==> config.mk <==
export PLATFORM = ihp-sg13g2
export DESIGN_NAME = fp_accum_bank_flat
export DESIGN_NICKNAME = d
export VERILOG_FILES = /design/src/rtl/fp_accum_bank_if.sv /design/src/rtl/fp_accum_bank.sv /design/src/flat_wrapper.sv
export SDC_FILE = /design/constraint.sdc
export NUM_CORES = 1
export LEC_CHECK = 0
export ABC_CLOCK_PERIOD_IN_PS = 7800
export BUFFER_PORTS_ARGS = -buffer_cell sg13g2_buf_2
export CAP_MARGIN = 20
export CORE_MARGIN = 22
export CORE_UTILIZATION = 63
export DETAILED_ROUTE_END_ITERATION = 8
export GPL_TIMING_DRIVEN = 0
export HOLD_SLACK_MARGIN = 0.05
export PLACE_DENSITY = 0.82
export SYNTH_ARGS = -nofsm -noshare
export SYNTH_HDL_FRONTEND = slang
export SYNTH_SLANG_ARGS = --single-unit
==> constraint.sdc <==
create_clock -name clk -period 7.8 [get_ports clk]
set_input_delay 0.39 -clock clk [delete_from_list [all_inputs] [get_ports clk]]
set_output_delay 0.39 -clock clk [all_outputs]
set_load 0.005 [all_outputs]
==> src/rtl/fp_accum_bank_if.sv <==
// rtl/fp_accum_bank_if.sv - operand/result handshake bundle for the FP accumulator bank
interface fp_accum_bank_if #(
    parameter int W  = 18,
    parameter int CW = 2
);
    logic          in_valid;
    logic          in_ready;
    logic [CW-1:0] in_chan;
    logic [W-1:0]  in_data;
    logic          in_last;
    logic          out_valid;
    logic          out_ready;
    logic [CW-1:0] out_chan;
    logic [W-1:0]  out_data;

    modport master (
        output in_valid, in_chan, in_data, in_last, out_ready,
        input  in_ready, out_valid, out_chan, out_data
    );

    modport slave (
        input  in_valid, in_chan, in_data, in_last, out_ready,
        output in_ready, out_valid, out_chan, out_data
    );
endinterface

==> src/rtl/fp_accum_bank.sv <==
// rtl/fp_accum_bank.sv - multi-channel FloPoCo floating-point accumulator with pipelined adder
module fp_accum_bank #(
    parameter int BITWIDTH = 16,
    parameter int CHANNELS = 4,
    parameter int ADD_LAT  = 2
) (
    input  logic           clk,
    input  logic           rst,
    input  logic           clear,
    fp_accum_bank_if.slave bus
);
    // FloPoCo word: {exc[1:0], sign, exponent[EW-1:0], fraction[FW-1:0]}
    // exc: 00 zero, 01 normal, 10 infinity, 11 NaN. No subnormals.
    localparam int W  = BITWIDTH + 2;
    localparam int CW = (CHANNELS > 1) ? $clog2(CHANNELS) : 1;
    localparam int EW = (BITWIDTH <= 16) ? 5 : (BITWIDTH <= 32) ? 8 : 11;
    localparam int FW = BITWIDTH - 1 - EW;
    localparam int M  = FW + 4;   // hidden bit, fraction, guard, round, sticky
    localparam int L  = ADD_LAT;

    // Combinational FPADD_WRAPPER: round-to-nearest-even, flush underflow to zero
    function automatic logic [W-1:0] fp_add(input logic [W-1:0] a, input logic [W-1:0] b);
        logic [1:0]    xa, xb;
        logic          swap, sr, st, rnd;
        logic [W-1:0]  big, sml, r;
        logic [EW-1:0] ea, eb, d;
        logic [M-1:0]  ma, mb, mask, n;
        logic [M:0]    s;
        logic [FW:0]   fr;
        int            lz, e;
        xa = a[W-1:W-2];
        xb = b[W-1:W-2];
        r  = '0;
        if (xa == 2'b11 || xb == 2'b11 ||
            (xa == 2'b10 && xb == 2'b10 && a[BITWIDTH-1] != b[BITWIDTH-1])) begin
            r = {2'b11, {BITWIDTH{1'b0}}};
        end else if (xa == 2'b10) begin
            r = {2'b10, a[BITWIDTH-1], {(BITWIDTH-1){1'b0}}};
        end else if (xb == 2'b10) begin
            r = {2'b10, b[BITWIDTH-1], {(BITWIDTH-1){1'b0}}};
        end else if (xa == 2'b00) begin
            r = b;
        end else if (xb == 2'b00) begin
            r = a;
        end else begin
            // Order by magnitude so the subtraction never borrows
            swap = (b[BITWIDTH-2:0] > a[BITWIDTH-2:0]);
            big  = swap ? b : a;
            sml  = swap ? a : b;
            sr   = big[BITWIDTH-1];
            ea   = big[BITWIDTH-2:FW];
            eb   = sml[BITWIDTH-2:FW];
            ma   = {1'b1, big[FW-1:0], 3'b000};
            mb   = {1'b1, sml[FW-1:0], 3'b000};
            d    = ea - eb;
            if (int'(d) >= M) begin
                st = 1'b1;
                mb = '0;
            end else begin
                mask = ~({M{1'b1}} << d);
                st   = |(mb & mask);
                mb   = mb >> d;
            end
            mb[0] = mb[0] | st;
            if (big[BITWIDTH-1] == sml[BITWIDTH-1])
                s = {1'b0, ma} + {1'b0, mb};
            else
                s = {1'b0, ma} - {1'b0, mb};
            e = int'(ea);
            if (s != '0) begin
                if (s[M]) begin
                    n    = s[M:1];
                    n[0] = n[0] | s[0];
                    e    = e + 1;
                end else begin
                    lz = 0;
                    for (int i = 0; i < M; i++)
                        if (s[i]) lz = M - 1 - i;
                    n = s[M-1:0] << lz;
                    e = e - lz;
                end
                rnd = n[2] & (n[1] | n[0] | n[3]);
                fr  = {1'b0, n[M-2:3]} + {{FW{1'b0}}, rnd};
                if (fr[FW]) e = e + 1;
                if (e > (1 << EW) - 1)
                    r = {2'b10, sr, {(BITWIDTH-1){1'b0}}};
                else if (e < 0)
                    r = '0;
                else
                    r = {2'b01, sr, e[EW-1:0], fr[FW-1:0]};
            end
        end
        return r;
    endfunction

    logic [W-1:0]  sum    [CHANNELS];
    logic          p_vld  [L];
    logic [CW-1:0] p_chan [L];
    logic          p_last [L];
    logic [W-1:0]  p_data [L];
    logic          rdy_en;
    logic [W-1:0]  cur_sum, add_res;
    logic          chan_ok, hazard, last_inflight, out_block, stall, accept, wb;

    // Read the addressed channel sum; out-of-range channels read as zero
    always_comb begin
        cur_sum = '0;
        for (int c = 0; c < CHANNELS; c++)
            if (bus.in_chan == CW'(c)) cur_sum = sum[c];
    end

    // Scan in-flight stages for same-channel RAW hazards and pending lasts
    always_comb begin
        hazard        = 1'b0;
        last_inflight = 1'b0;
        for (int k = 0; k < L; k++) begin
            if (p_vld[k] && p_chan[k] == bus.in_chan) hazard = 1'b1;
            if (p_vld[k] && p_last[k]) last_inflight = 1'b1;
        end
    end

    assign chan_ok   = int'(bus.in_chan) < CHANNELS;
    assign add_res   = fp_add(cur_sum, bus.in_data);
    assign out_block = bus.out_valid && !bus.out_ready && last_inflight;
    // A last can be issued while the output register is still occupied; if it
    // reaches writeback before the consumer reads, the whole pipeline freezes
    // rather than drop either result. New issue is already blocked by out_block.
    assign stall     = p_vld[L-1] && p_last[L-1] && bus.out_valid && !bus.out_ready;
    assign wb        = p_vld[L-1] && !stall;
    assign bus.in_ready = rdy_en && !clear && !hazard && !out_block;
    assign accept    = bus.in_valid && bus.in_ready;

    // Ready enable: held low during reset, opens on the first edge after release
    always_ff @(posedge clk or posedge rst) begin
        if (rst) rdy_en <= 1'b0;
        else     rdy_en <= 1'b1;
    end

    // Adder result pipeline carrying valid/channel/last alongside the sum
    always_ff @(posedge clk or posedge rst) begin
        if (rst) begin
            for (int k = 0; k < L; k++) begin
                p_vld[k]  <= 1'b0;
                p_chan[k] <= '0;
                p_last[k] <= 1'b0;
                p_data[k] <= '0;
            end
        end else if (clear) begin
            for (int k = 0; k < L; k++) p_vld[k] <= 1'b0;
        end else if (!stall) begin
            p_vld[0]  <= accept && chan_ok;
            p_chan[0] <= bus.in_chan;
            p_last[0] <= bus.in_last;
            p_data[0] <= add_res;
            for (int k = 1; k < L; k++) begin
                p_vld[k]  <= p_vld[k-1];
                p_chan[k] <= p_chan[k-1];
                p_last[k] <= p_last[k-1];
                p_data[k] <= p_data[k-1];
            end
        end
    end

    // Channel sums: writeback of partial result, or zero after a final term
    always_ff @(posedge clk or posedge rst) begin
        if (rst) begin
            for (int c = 0; c < CHANNELS; c++) sum[c] <= '0;
        end else if (clear) begin
            for (int c = 0; c < CHANNELS; c++) sum[c] <= '0;
        end else if (wb) begin
            for (int c = 0; c < CHANNELS; c++)
                if (p_chan[L-1] == CW'(c)) sum[c] <= p_last[L-1] ? '0 : p_data[L-1];
        end
    end

    // Output register: loads finished sums, frees when the consumer reads
    always_ff @(posedge clk or posedge rst) begin
        if (rst) begin
            bus.out_valid <= 1'b0;
            bus.out_chan  <= '0;
            bus.out_data  <= '0;
        end else if (clear) begin
            bus.out_valid <= 1'b0;
        end else if (wb && p_last[L-1]) begin
            bus.out_valid <= 1'b1;
            bus.out_chan  <= p_chan[L-1];
            bus.out_data  <= p_data[L-1];
        end else if (bus.out_ready) begin
            bus.out_valid <= 1'b0;
        end
    end
endmodule

==> src/flat_wrapper.sv <==
// flat-port wrapper written by rule: the top's interface ports become plain ports
module fp_accum_bank_flat 
#(
    parameter int BITWIDTH = 16,
    parameter int CHANNELS = 4,
    parameter int ADD_LAT  = 2
)
  (clk, rst, clear, bus_in_valid, bus_in_chan, bus_in_data, bus_in_last, bus_out_ready, bus_in_ready, bus_out_valid, bus_out_chan, bus_out_data);
  fp_accum_bank_if #(.W(18), .CW(2)) bus_i ();
  input  logic clk;
  input  logic rst;
  input  logic clear;
  input wire logic [$bits(bus_i.in_valid)-1:0] bus_in_valid;
  input wire logic [$bits(bus_i.in_chan)-1:0] bus_in_chan;
  input wire logic [$bits(bus_i.in_data)-1:0] bus_in_data;
  input wire logic [$bits(bus_i.in_last)-1:0] bus_in_last;
  input wire logic [$bits(bus_i.out_ready)-1:0] bus_out_ready;
  output wire logic [$bits(bus_i.in_ready)-1:0] bus_in_ready;
  output wire logic [$bits(bus_i.out_valid)-1:0] bus_out_valid;
  output wire logic [$bits(bus_i.out_chan)-1:0] bus_out_chan;
  output wire logic [$bits(bus_i.out_data)-1:0] bus_out_data;
  assign bus_i.in_valid = bus_in_valid;
  assign bus_i.in_chan = bus_in_chan;
  assign bus_i.in_data = bus_in_data;
  assign bus_i.in_last = bus_in_last;
  assign bus_i.out_ready = bus_out_ready;
  assign bus_in_ready = bus_i.in_ready;
  assign bus_out_valid = bus_i.out_valid;
  assign bus_out_chan = bus_i.out_chan;
  assign bus_out_data = bus_i.out_data;
  fp_accum_bank #(.BITWIDTH(BITWIDTH), .CHANNELS(CHANNELS), .ADD_LAT(ADD_LAT)) u_core (.clk(clk), .rst(rst), .clear(clear), .bus(bus_i));
endmodule
==> results of run 1 <==
[routing by layer]
metal   wire, µm  vias to the layer above
Metal2     30600                     7205
Metal4      9700                       40
Metal1         -                     6824
Metal5       361                        -
Metal3     26200                     1330
[area by class of cell]
cell class                 instances  share of cell area (%)
buffer                           245                    8.79
clock buffer                      49                    5.67
clock inverter                    10                   0.205
inverter                          42                   0.862
multi-input combinational       1368                    54.5
sequential                       138                    25.5
tie                                1                  0.0274
timing repair buffer             155                    4.46
[timing repair]
item | in CTS | in global routing
setup endpoints to repair | 0 | 9
setup buffers | 0 | 0
resized for setup | 0 | 2
hold endpoints to repair | 0 | 0
[how the worst min path moves through the flow]
stage	from	endpoint	slack, ns	cells past startpoint
6_report	bus_in_valid	u_core.p_vld[1]	0.22	2
5_1_grt	bus_in_valid	u_core.p_vld[1]	0.20	2
4_1_cts	bus_in_valid	u_core.p_vld[1]	0.20	2
3_5_place_dp	u_core.p_data[33]	u_core.p_data[33]	0.29	2
3_3_place_gp	u_core.sum[2]	u_core.sum[2]	0.29	2
2_1_floorplan	u_core.p_data[30]	u_core.p_data[30]	0.26	2
[power groups by stage]
stage | Clock, mW | Sequential, mW | Combinational [mW]
5_1_grt | 0.910 | 1.06 | 0.521
3_3_place_gp | 0 | 1.07 | 0.441
6_report | 0.884 | 1.06 | 0.486
2_1_floorplan | 0 | 1.06 | 0.333
4_1_cts | 0.875 | 1.06 | 0.474
3_5_place_dp | 0 | 1.06 | 0.468
[state kept, by name (all words and copies together) (netlist names)]
signal                flops
u_core.p_vld              2
u_core.bus.out_data      18
u_core.p_last             2
u_core.sum               72
u_core.bus.out_valid      1
u_core.p_data            36
u_core.p_chan             4
u_core.rdy_en             1
u_core.bus.out_chan       2
[critical path: cells and delay by family]
kind	cells	cell delay, ns
multiplexers	1	0.31
buffers and inverters	26	3.79
AND/OR/NAND/NOR	11	1.49
AO/OA/AOI/OAI	12	1.61
[logic make-up (layout without fill, tap and decap cells)]
logic type / Yosys count / after routing / synth area share, %
AO/OA/AOI/OAI: 455 / 455 / 19.8
XOR/XNOR: 39 / 39 / 2.38
buffers and inverters: 287 / 501 / 10.8
flip-flops: 138 / 138 / 28.4
multiplexers: 93 / 93 / 9.11
other: 1 / 1 / 0.0305
AND/OR/NAND/NOR: 781 / 781 / 29.4
[cell usage in the layout (no fill, tap or decap), types with 52 or more instances in the layout]
cell,netlist,final
mux2_1,69,69
inv_1,42,52
buf_1,139,262
nor2_1,269,269
dfrbpq_1,138,138
buf_2,62,94
nand2_1,121,121
o21ai_1,140,140
a221oi_1,58,58
a21oi_1,163,163
==> metrics.csv, run 1 <==
metric;value;unit
cts_max_level;5;
hp-class;in2reg;
grt-busiest-layer;Metal2;
fmax;0.136;GHz
syn_to_final_growth;11.5;%
diodes;0;
synth_commonest_cells;269 x nor2_1, 163 x a21oi_1, 140 x o21ai_1, 139 x buf_1, 138 x dfrbpq_1;
ant_nets;0;
grt_pass1_vias;14100;
seqPwrFrac;43.6;%
sw_frac_of_total;24.2;%
period_minus_slack;7.35;ns
r2r_slack;0.89;ns
grt_pass1_wl;101000;µm
cts_tree;done;
critPathLaunchType;input pin;
drv_cap;0;
r2r_cells;46;
clk_pin_slew;0.03;ns
power;2.43;mW
max-slew-margin-rel;80.1;%
final_cells;2008;
metal3_usage;20.5;%
crit_fanout;8;
die_w;238;µm
worst_slack;0.449;ns
drt_iter0_markers;1832;
vias;15400;
p_leak;853;nW
syn_inst;1794;
io_buffers;30;
drive_gt1_share;10.8;%
metal2_usage;39.8;%
hold_viol_final;0;
synth_nets;1820;
period_share;94.2;%
drv_fanout;1;
clk_latency;0.37;ns
dieArea;56800;µm²
synth.distinct_cells;38;
core;37400;µm²
holdWs;0.217;ns
multi_input_area;14500;µm²
fill_cells;1742;
vdd_drop_max;0.00126;V
crit_start;bus_in_chan[0];
antenna_found_initial;0;
post-place-cells;1949;
internal-power;1.84;mW
finClkSkew;0.00898;ns
ys.flop_type;dfrbpq_1;
grt_overflow_total;0;
dpl_cell_area;25000;µm²
criticalPathCategory;in2reg;
yosys_warnings;1;
tightest_slew;0.499;ns
synth.most_common_cell;nor2_1;
avgSynthCellArea;13.3;µm²
crit_top_cell;buf_1;
pre_cts_ws;0.0724;ns
fp.dieH;238;µm
crit_path_max_incr_delay;0.31;ns
critical_path_required;8.04;ns
routedWlPerCell;33.3;µm
crit_end;u_core.p_data[24];
num_rows;51;
start_util;63.6;%
synth_top_area_cell;dfrbpq_1;
cts_hold_buf;0;
rsz0062_at_grt;no;
setup_viol;0;
final.setup.tns;0;ns
grt_max_degree;17;
n_tap_cell;0;
ios;48;
worstReg2RegStart;u_core.sum[47];
grtUsagemetal4;2.18;%
end_kind;flip-flop;
cts_max_path_buffers;3;
reg2reg_to;u_core.p_data[24];
firstDrtPassIters;5;
postLayoutCoreUtil;70.9;%
via_per_inst;7.67;
ys_seq_area_share;28.4;%
cts_made_buffers;49;
layout.nets;2026;
clkPwrFrac;36.4;%
layout.area.seq;6760;µm²
place_hpwl;51500;µm
p_per_area;91.6;nW/µm²
ys_ff_latch;138;
p_sw;0.588;mW
clock-sinks;138;
slew_viol_final;0;
gr-usage-all-layers;15.0;%
outcome;finished with violations;
gp_congestion;0.547;
slowest_stage;mux4_1;
synthTopCellsByArea;dfrbpq_1 28%, nor2_1 8.2%, a21oi_1 6.2%, o21ai_1 5.3%, mux2_1 5.3%;
ctsRootBufferMaster;buf_8;
violations;max-fanout violations;
synth.top_cell.area_share;28.4;%
combinationalPowerShare;20.0;%
wl;66900;µm
design_area;26500;µm²
drcViolationCount;0;
netlist_area;23800;µm²
cp.arrival;7.59;ns
(Power assumes the default switching activity.)
==> run 2, diff against run 1 <==
--- a/config.mk
+++ b/config.mk
@@ -14,6 +14,8 @@
 export GPL_TIMING_DRIVEN = 0
 export HOLD_SLACK_MARGIN = 0.05
 export PLACE_DENSITY = 0.82
+export RECOVER_POWER = 50
+export SKIP_CTS_REPAIR_TIMING = 1
 export SYNTH_ARGS = -nofsm -noshare
 export SYNTH_HDL_FRONTEND = slang
 export SYNTH_SLANG_ARGS = --single-unit
==> run 2 against run 1 <==
The flow still finishes with violations (max-fanout violations); combinational power hardly changed; utilization is 0.073 points lower; via count up 0.19%; register-to-register slack got worse by 0.02 ns; critical path type unchanged; die area unchanged.
==> metrics.csv, run 2 (synthesis gave the netlist of run 1 again) <==
metric;value;unit
outcome;finished with violations;
violations;max-fanout violations;
num_rows;51;
crit_top_cell;buf_1;
core;37400;µm²
start_util;63.6;%
hold_end;u_core.p_vld[1];
crit_fanout;8;
criticalPathCategory;in2reg;
routed-wl-metal3;26300;µm
drcViolationCount;0;
setup_viol;0;
clk_latency;0.37;ns
reg.largest.list;u_core.sum: 72 flops, u_core.p_data: 36 flops, u_core.bus.out_data: 18 flops;
hp-class;in2reg;
slew_viol_final;0;
final_cells;2008;
dieArea;56800;µm²
layout.nets;2026;
syn_to_final_growth;11.4;%
wl;66900;µm
crit_family;buffers and inverters;
multi_input_area;14500;µm²
layout_commonest_cell;buf_1;
gr-usage-all-layers;15.0;%
reg2reg_to;u_core.p_data[24];
vdd_drop_max;0.00126;V
p_leak;852;nW
p_per_area;91.6;nW/µm²
fmax;0.136;GHz
firstDrtPassIters;5;
clk_pin_slew;0.03;ns
cts_max_level;5;
drt_iter0_markers;1878;
rsz0062_at_grt;no;
finClkSkew;0.00961;ns
vias;15400;
fp.dieH;238;µm
wl_metal4;9510;µm
final.setup.tns;0;ns
cts_made_buffers;49;
grt_pass1_wl;101000;µm
critPathBufInv;25;
largest_register_ffs;72;
cts_tree;done;
cts_max_path_buffers;3;
n_tap_cell;0;
clock-sinks;138;
wl_metal2;30700;µm
grt_max_degree;17;
r2r_slack;0.87;ns
end_kind;flip-flop;
crit_path_max_incr_delay;0.32;ns
drv_fanout;1;
ant_nets;0;
hold_viol_final;0;
place_hpwl;51500;µm
gp_congestion;0.547;
antenna_found_initial;0;
layout.area.seq;6760;µm²
drive_gt1_share;10.0;%
min_path_cells;2;
critical_path_required;8.04;ns
period_share;94.0;%
ctsRootBufferMaster;buf_8;
diodes;0;
tightest_slew;0.483;ns
cp.arrival;7.57;ns
fill_cells;1752;
ios;48;
min-delay-start;bus_in_valid;
critPathLaunchType;input pin;
die_w;238;µm
via_per_inst;7.68;
grt_pass1_vias;14100;
io_buffers;30;
period_minus_slack;7.33;ns
grt_overflow_total;0;
regMostFlops;u_core.sum;
worstReg2RegStart;u_core.sum[47];
slowest_stage;mux4_1;
max-slew-margin-rel;80.7;%
post-place-cells;1949;
drv_cap;0;
r2r_cells;46;
routedWlPerCell;33.3;µm
final_cell_mix;277 x buf_1, 269 x nor2_1, 163 x a21oi_1;
-- run 2: cell count changes in the layout (fill, tap and decap cells not counted) --
| cell | previous run | this run |
|---|---|---|
| buf_1 | 262 | 277 |
| buf_2 | 94 | 79 |
-- run 2: layer usage --
layer	GRT usage (%)	vias up	share of wire, %
Metal2	39.8	7240	46
Metal4	2.18	53	14
Metal5	0	-	0.55
Metal3	20.5	1304	39
Metal1	-	6831	-
-- run 2: per-stage QoR --
stage	instance area [µm²]	hold slack [ns]	total power, mW	setup slack (ns)	util, %
finish	26500	0.217	2.43	0.470	70.9
global route	26500	0.195	2.49	0.0549	70.9
CTS	26500	0.201	2.41	0.419	70.9
detailed placement	25000	0.294	1.53	0.0724	66.8
global placement	24100	0.292	1.51	1.60	64.3
floorplan	23800	0.263	1.39	2.70	-
-- run 2: worst max path at each step --
stage | startpoint | endpoint | depth (start not counted)
2_1_floorplan | bus_in_chan[0] | u_core.p_data[24] | 38
3_5_place_dp | bus_in_chan[0] | u_core.p_data[24] | 51
5_1_grt | bus_in_chan[0] | u_core.p_data[26] | 50
4_1_cts | bus_in_chan[0] | u_core.p_data[24] | 51
3_3_place_gp | bus_in_chan[0] | u_core.p_data[24] | 38
6_report | bus_in_chan[0] | u_core.p_data[24] | 49
-- run 2: report_power, final --
part | internal [mW] | switching [mW] | total [mW]
Clock | 0.611 | 0.273 | 0.884
Sequential | 1.03 | 0.0310 | 1.06
Combinational | 0.199 | 0.284 | 0.483
-- run 2: worst register-to-register path, delay by kind of cell, from the launching register on --
| family | cells | stage delay [ns] |
|---|---|---|
| AOI/OAI and AO/OA | 8 | 1.14 |
| xor gates and xnor gates | 1 | 0.21 |
| buffers and inverters | 22 | 2.87 |
| DFF | 1 | 0.18 |
| muxes | 1 | 0.21 |
| and+or+nand+nor | 14 | 2.17 |
-- run 2: final cells by class --
class,count,share of cell area (%)
clock buffers,49,5.68
flip-flops and latches,138,25.5
tie cells,1,0.0274
clock inverters,10,0.205
multi-input cells,1368,54.5
repair buffers,155,4.36
plain buffers,245,8.80
inverters,42,0.863
==> run 3, diff against run 2 <==
--- a/config.mk
+++ b/config.mk
@@ -9,11 +9,10 @@
 export BUFFER_PORTS_ARGS = -buffer_cell sg13g2_buf_2
 export CAP_MARGIN = 20
 export CORE_MARGIN = 22
-export CORE_UTILIZATION = 63
+export CORE_UTILIZATION = 28
 export DETAILED_ROUTE_END_ITERATION = 8
 export GPL_TIMING_DRIVEN = 0
 export HOLD_SLACK_MARGIN = 0.05
-export PLACE_DENSITY = 0.82
 export RECOVER_POWER = 50
 export SKIP_CTS_REPAIR_TIMING = 1
 export SYNTH_ARGS = -nofsm -noshare
==> run 3 against run 2 <==
Maximum frequency rose by 1.3%; critical path depth grew 2; cell count increased by 0.35%; setup slack better by 0.094 ns; power is 14% higher; final area is 2.9% higher; clock skew is essentially flat; the run still ends with max-fanout violations unresolved; first-iteration DRC count fell by 32%; register-to-register slack improved by 0.23 ns.
==> metrics.csv, run 3 (synthesis gave the netlist of run 1 again) <==
metric;value;unit
outcome;finished with violations;
violations;max-fanout violations;
io_buffers;30;
end_kind;flip-flop;
rsz0062_at_grt;no;
hold_viol_final;0;
antenna_found_initial;0;
cp.arrival;7.40;ns
drive_gt1_share;9.78;%
crit_fanout;8;
layout_commonest_cell;buf_1;
hp-class;in2reg;
final_cell_mix;288 x buf_1, 269 x nor2_1, 163 x a21oi_1;
ant_nets;0;
ctsRootBufferMaster;buf_16;
regMostFlops;u_core.sum;
diodes;0;
routedWlPerCell;33.8;µm
max-slew-margin-rel;79.0;%
postLayoutCoreUtil;32.6;%
place_hpwl;54600;µm
crit_start;bus_in_chan[0];
n_tap_cell;0;
vias;14700;
tightest_slew;0.528;ns
worstReg2RegStart;u_core.sum[65];
gr-usage-all-layers;7.71;%
grt_pass1_wl;102000;µm
clock-sinks;138;
p_leak;3670;nW
start_util;28.5;%
vdd_drop_max;0.00472;V
period_share;92.8;%
cts_tree;done;
cts_max_path_buffers;3;
critical_path_required;7.96;ns
crit_top_cell;buf_2;
fmax;0.138;GHz
wl;68200;µm
reg.largest.list;u_core.sum: 72 flops, u_core.p_data: 36 flops, u_core.bus.out_data: 18 flops;
fp.dieH;335;µm
power;2.78;mW
dieArea;113000;µm²
slew_viol_final;0;
via_per_inst;7.29;
clk_pin_slew;0.02;ns
finClkSkew;0.00996;ns
final.setup.tns;0;ns
min-delay-start;bus_in_valid;
grt_max_degree;17;
clk_latency;0.29;ns
die_w;335;µm
grt_overflow_total;0;
grt_pass1_vias;14100;
layout.nets;2033;
setup_viol;0;
gp_congestion;0.535;
critPathLaunchType;input pin;
drv_fanout;1;
firstDrtPassIters;5;
drcViolationCount;0;
cts_max_level;5;
num_rows;76;
core;83600;µm²
cts_made_buffers;49;
drt_iter0_markers;1268;
largest_register_ffs;72;
ios;48;
slowest_stage;nor4_1;
crit_path_max_incr_delay;0.24;ns
drv_cap;0;
criticalPathCategory;in2reg;
p_per_area;102;nW/µm²
syn_to_final_growth;14.6;%
period_minus_slack;7.24;ns
==> run 3: cell count changes in the layout (fill, tap and decap cells not counted) <==
cell / delta
buf_8: -33
buf_2: -4
buf_1: +11
buf_16: +33
==> run 3: power breakdown <==
part	internal, mW	total, mW	switching (mW)
clock network	0.912	1.23	0.316
registers	1.03	1.06	0.0284
logic	0.199	0.489	0.289
total	2.14	2.78	0.633
==> run 3: cell type report <==
| type | instances | area, µm² |
|---|---|---|
| buffer | 245 | 2330 |
| clock buffer | 49 | 2220 |
| clock inverter | 10 | 54.4 |
| fill | 5540 | 56300 |
| inverter | 42 | 229 |
| multi-input combinational | 1368 | 14500 |
| sequential | 138 | 6760 |
| tie | 1 | 7.26 |
| timing repair buffer | 162 | 1200 |
==> run 3: worst paths after layout <==
check	end	cells past startpoint	slack [ns]
worst max-delay path	u_core.p_data[24]	51	0.56
worst min-delay path	u_core.p_vld[1]	2	0.30
worst max register to register	u_core.p_data[24]	46	1.10
worst min register to register	u_core.sum[7]	2	0.30
min in group asynchronous	u_core.sum[5]	4	0.73
max in group asynchronous	u_core.p_data[21]	7	6.48
==> run 3: through the flow <==
stage	std cells	setup slack [ns]	hold WS [ns]	cell area (µm²)
floorplan	1794	2.70	0.263	23800
global placement	1824	1.52	0.291	24100
detailed placement	1950	0.126	0.296	25000
CTS	2009	0.328	0.278	27200
global route	2015	0.0545	0.282	27300
finish	2015	0.563	0.297	27300
==> run 3: critical path, delay by kind of cell <==
family | cells | cell delay (ns)
AO/OA/AOI/OAI | 12 | 1.51
multiplexers | 1 | 0.18
buffers and inverters | 25 | 3.65
AND/OR/NAND/NOR | 13 | 1.66
==> run 3: metal layers <==
layer	track usage [%]	vias to the layer above	wire (µm)	part of all wire (%)
Metal4	0.489	34	5560	8.2
Metal3	12.2	856	29900	44
Metal5	0	-	250	0.37
Metal2	18.9	6953	32400	48
Metal1	-	6847	-	-
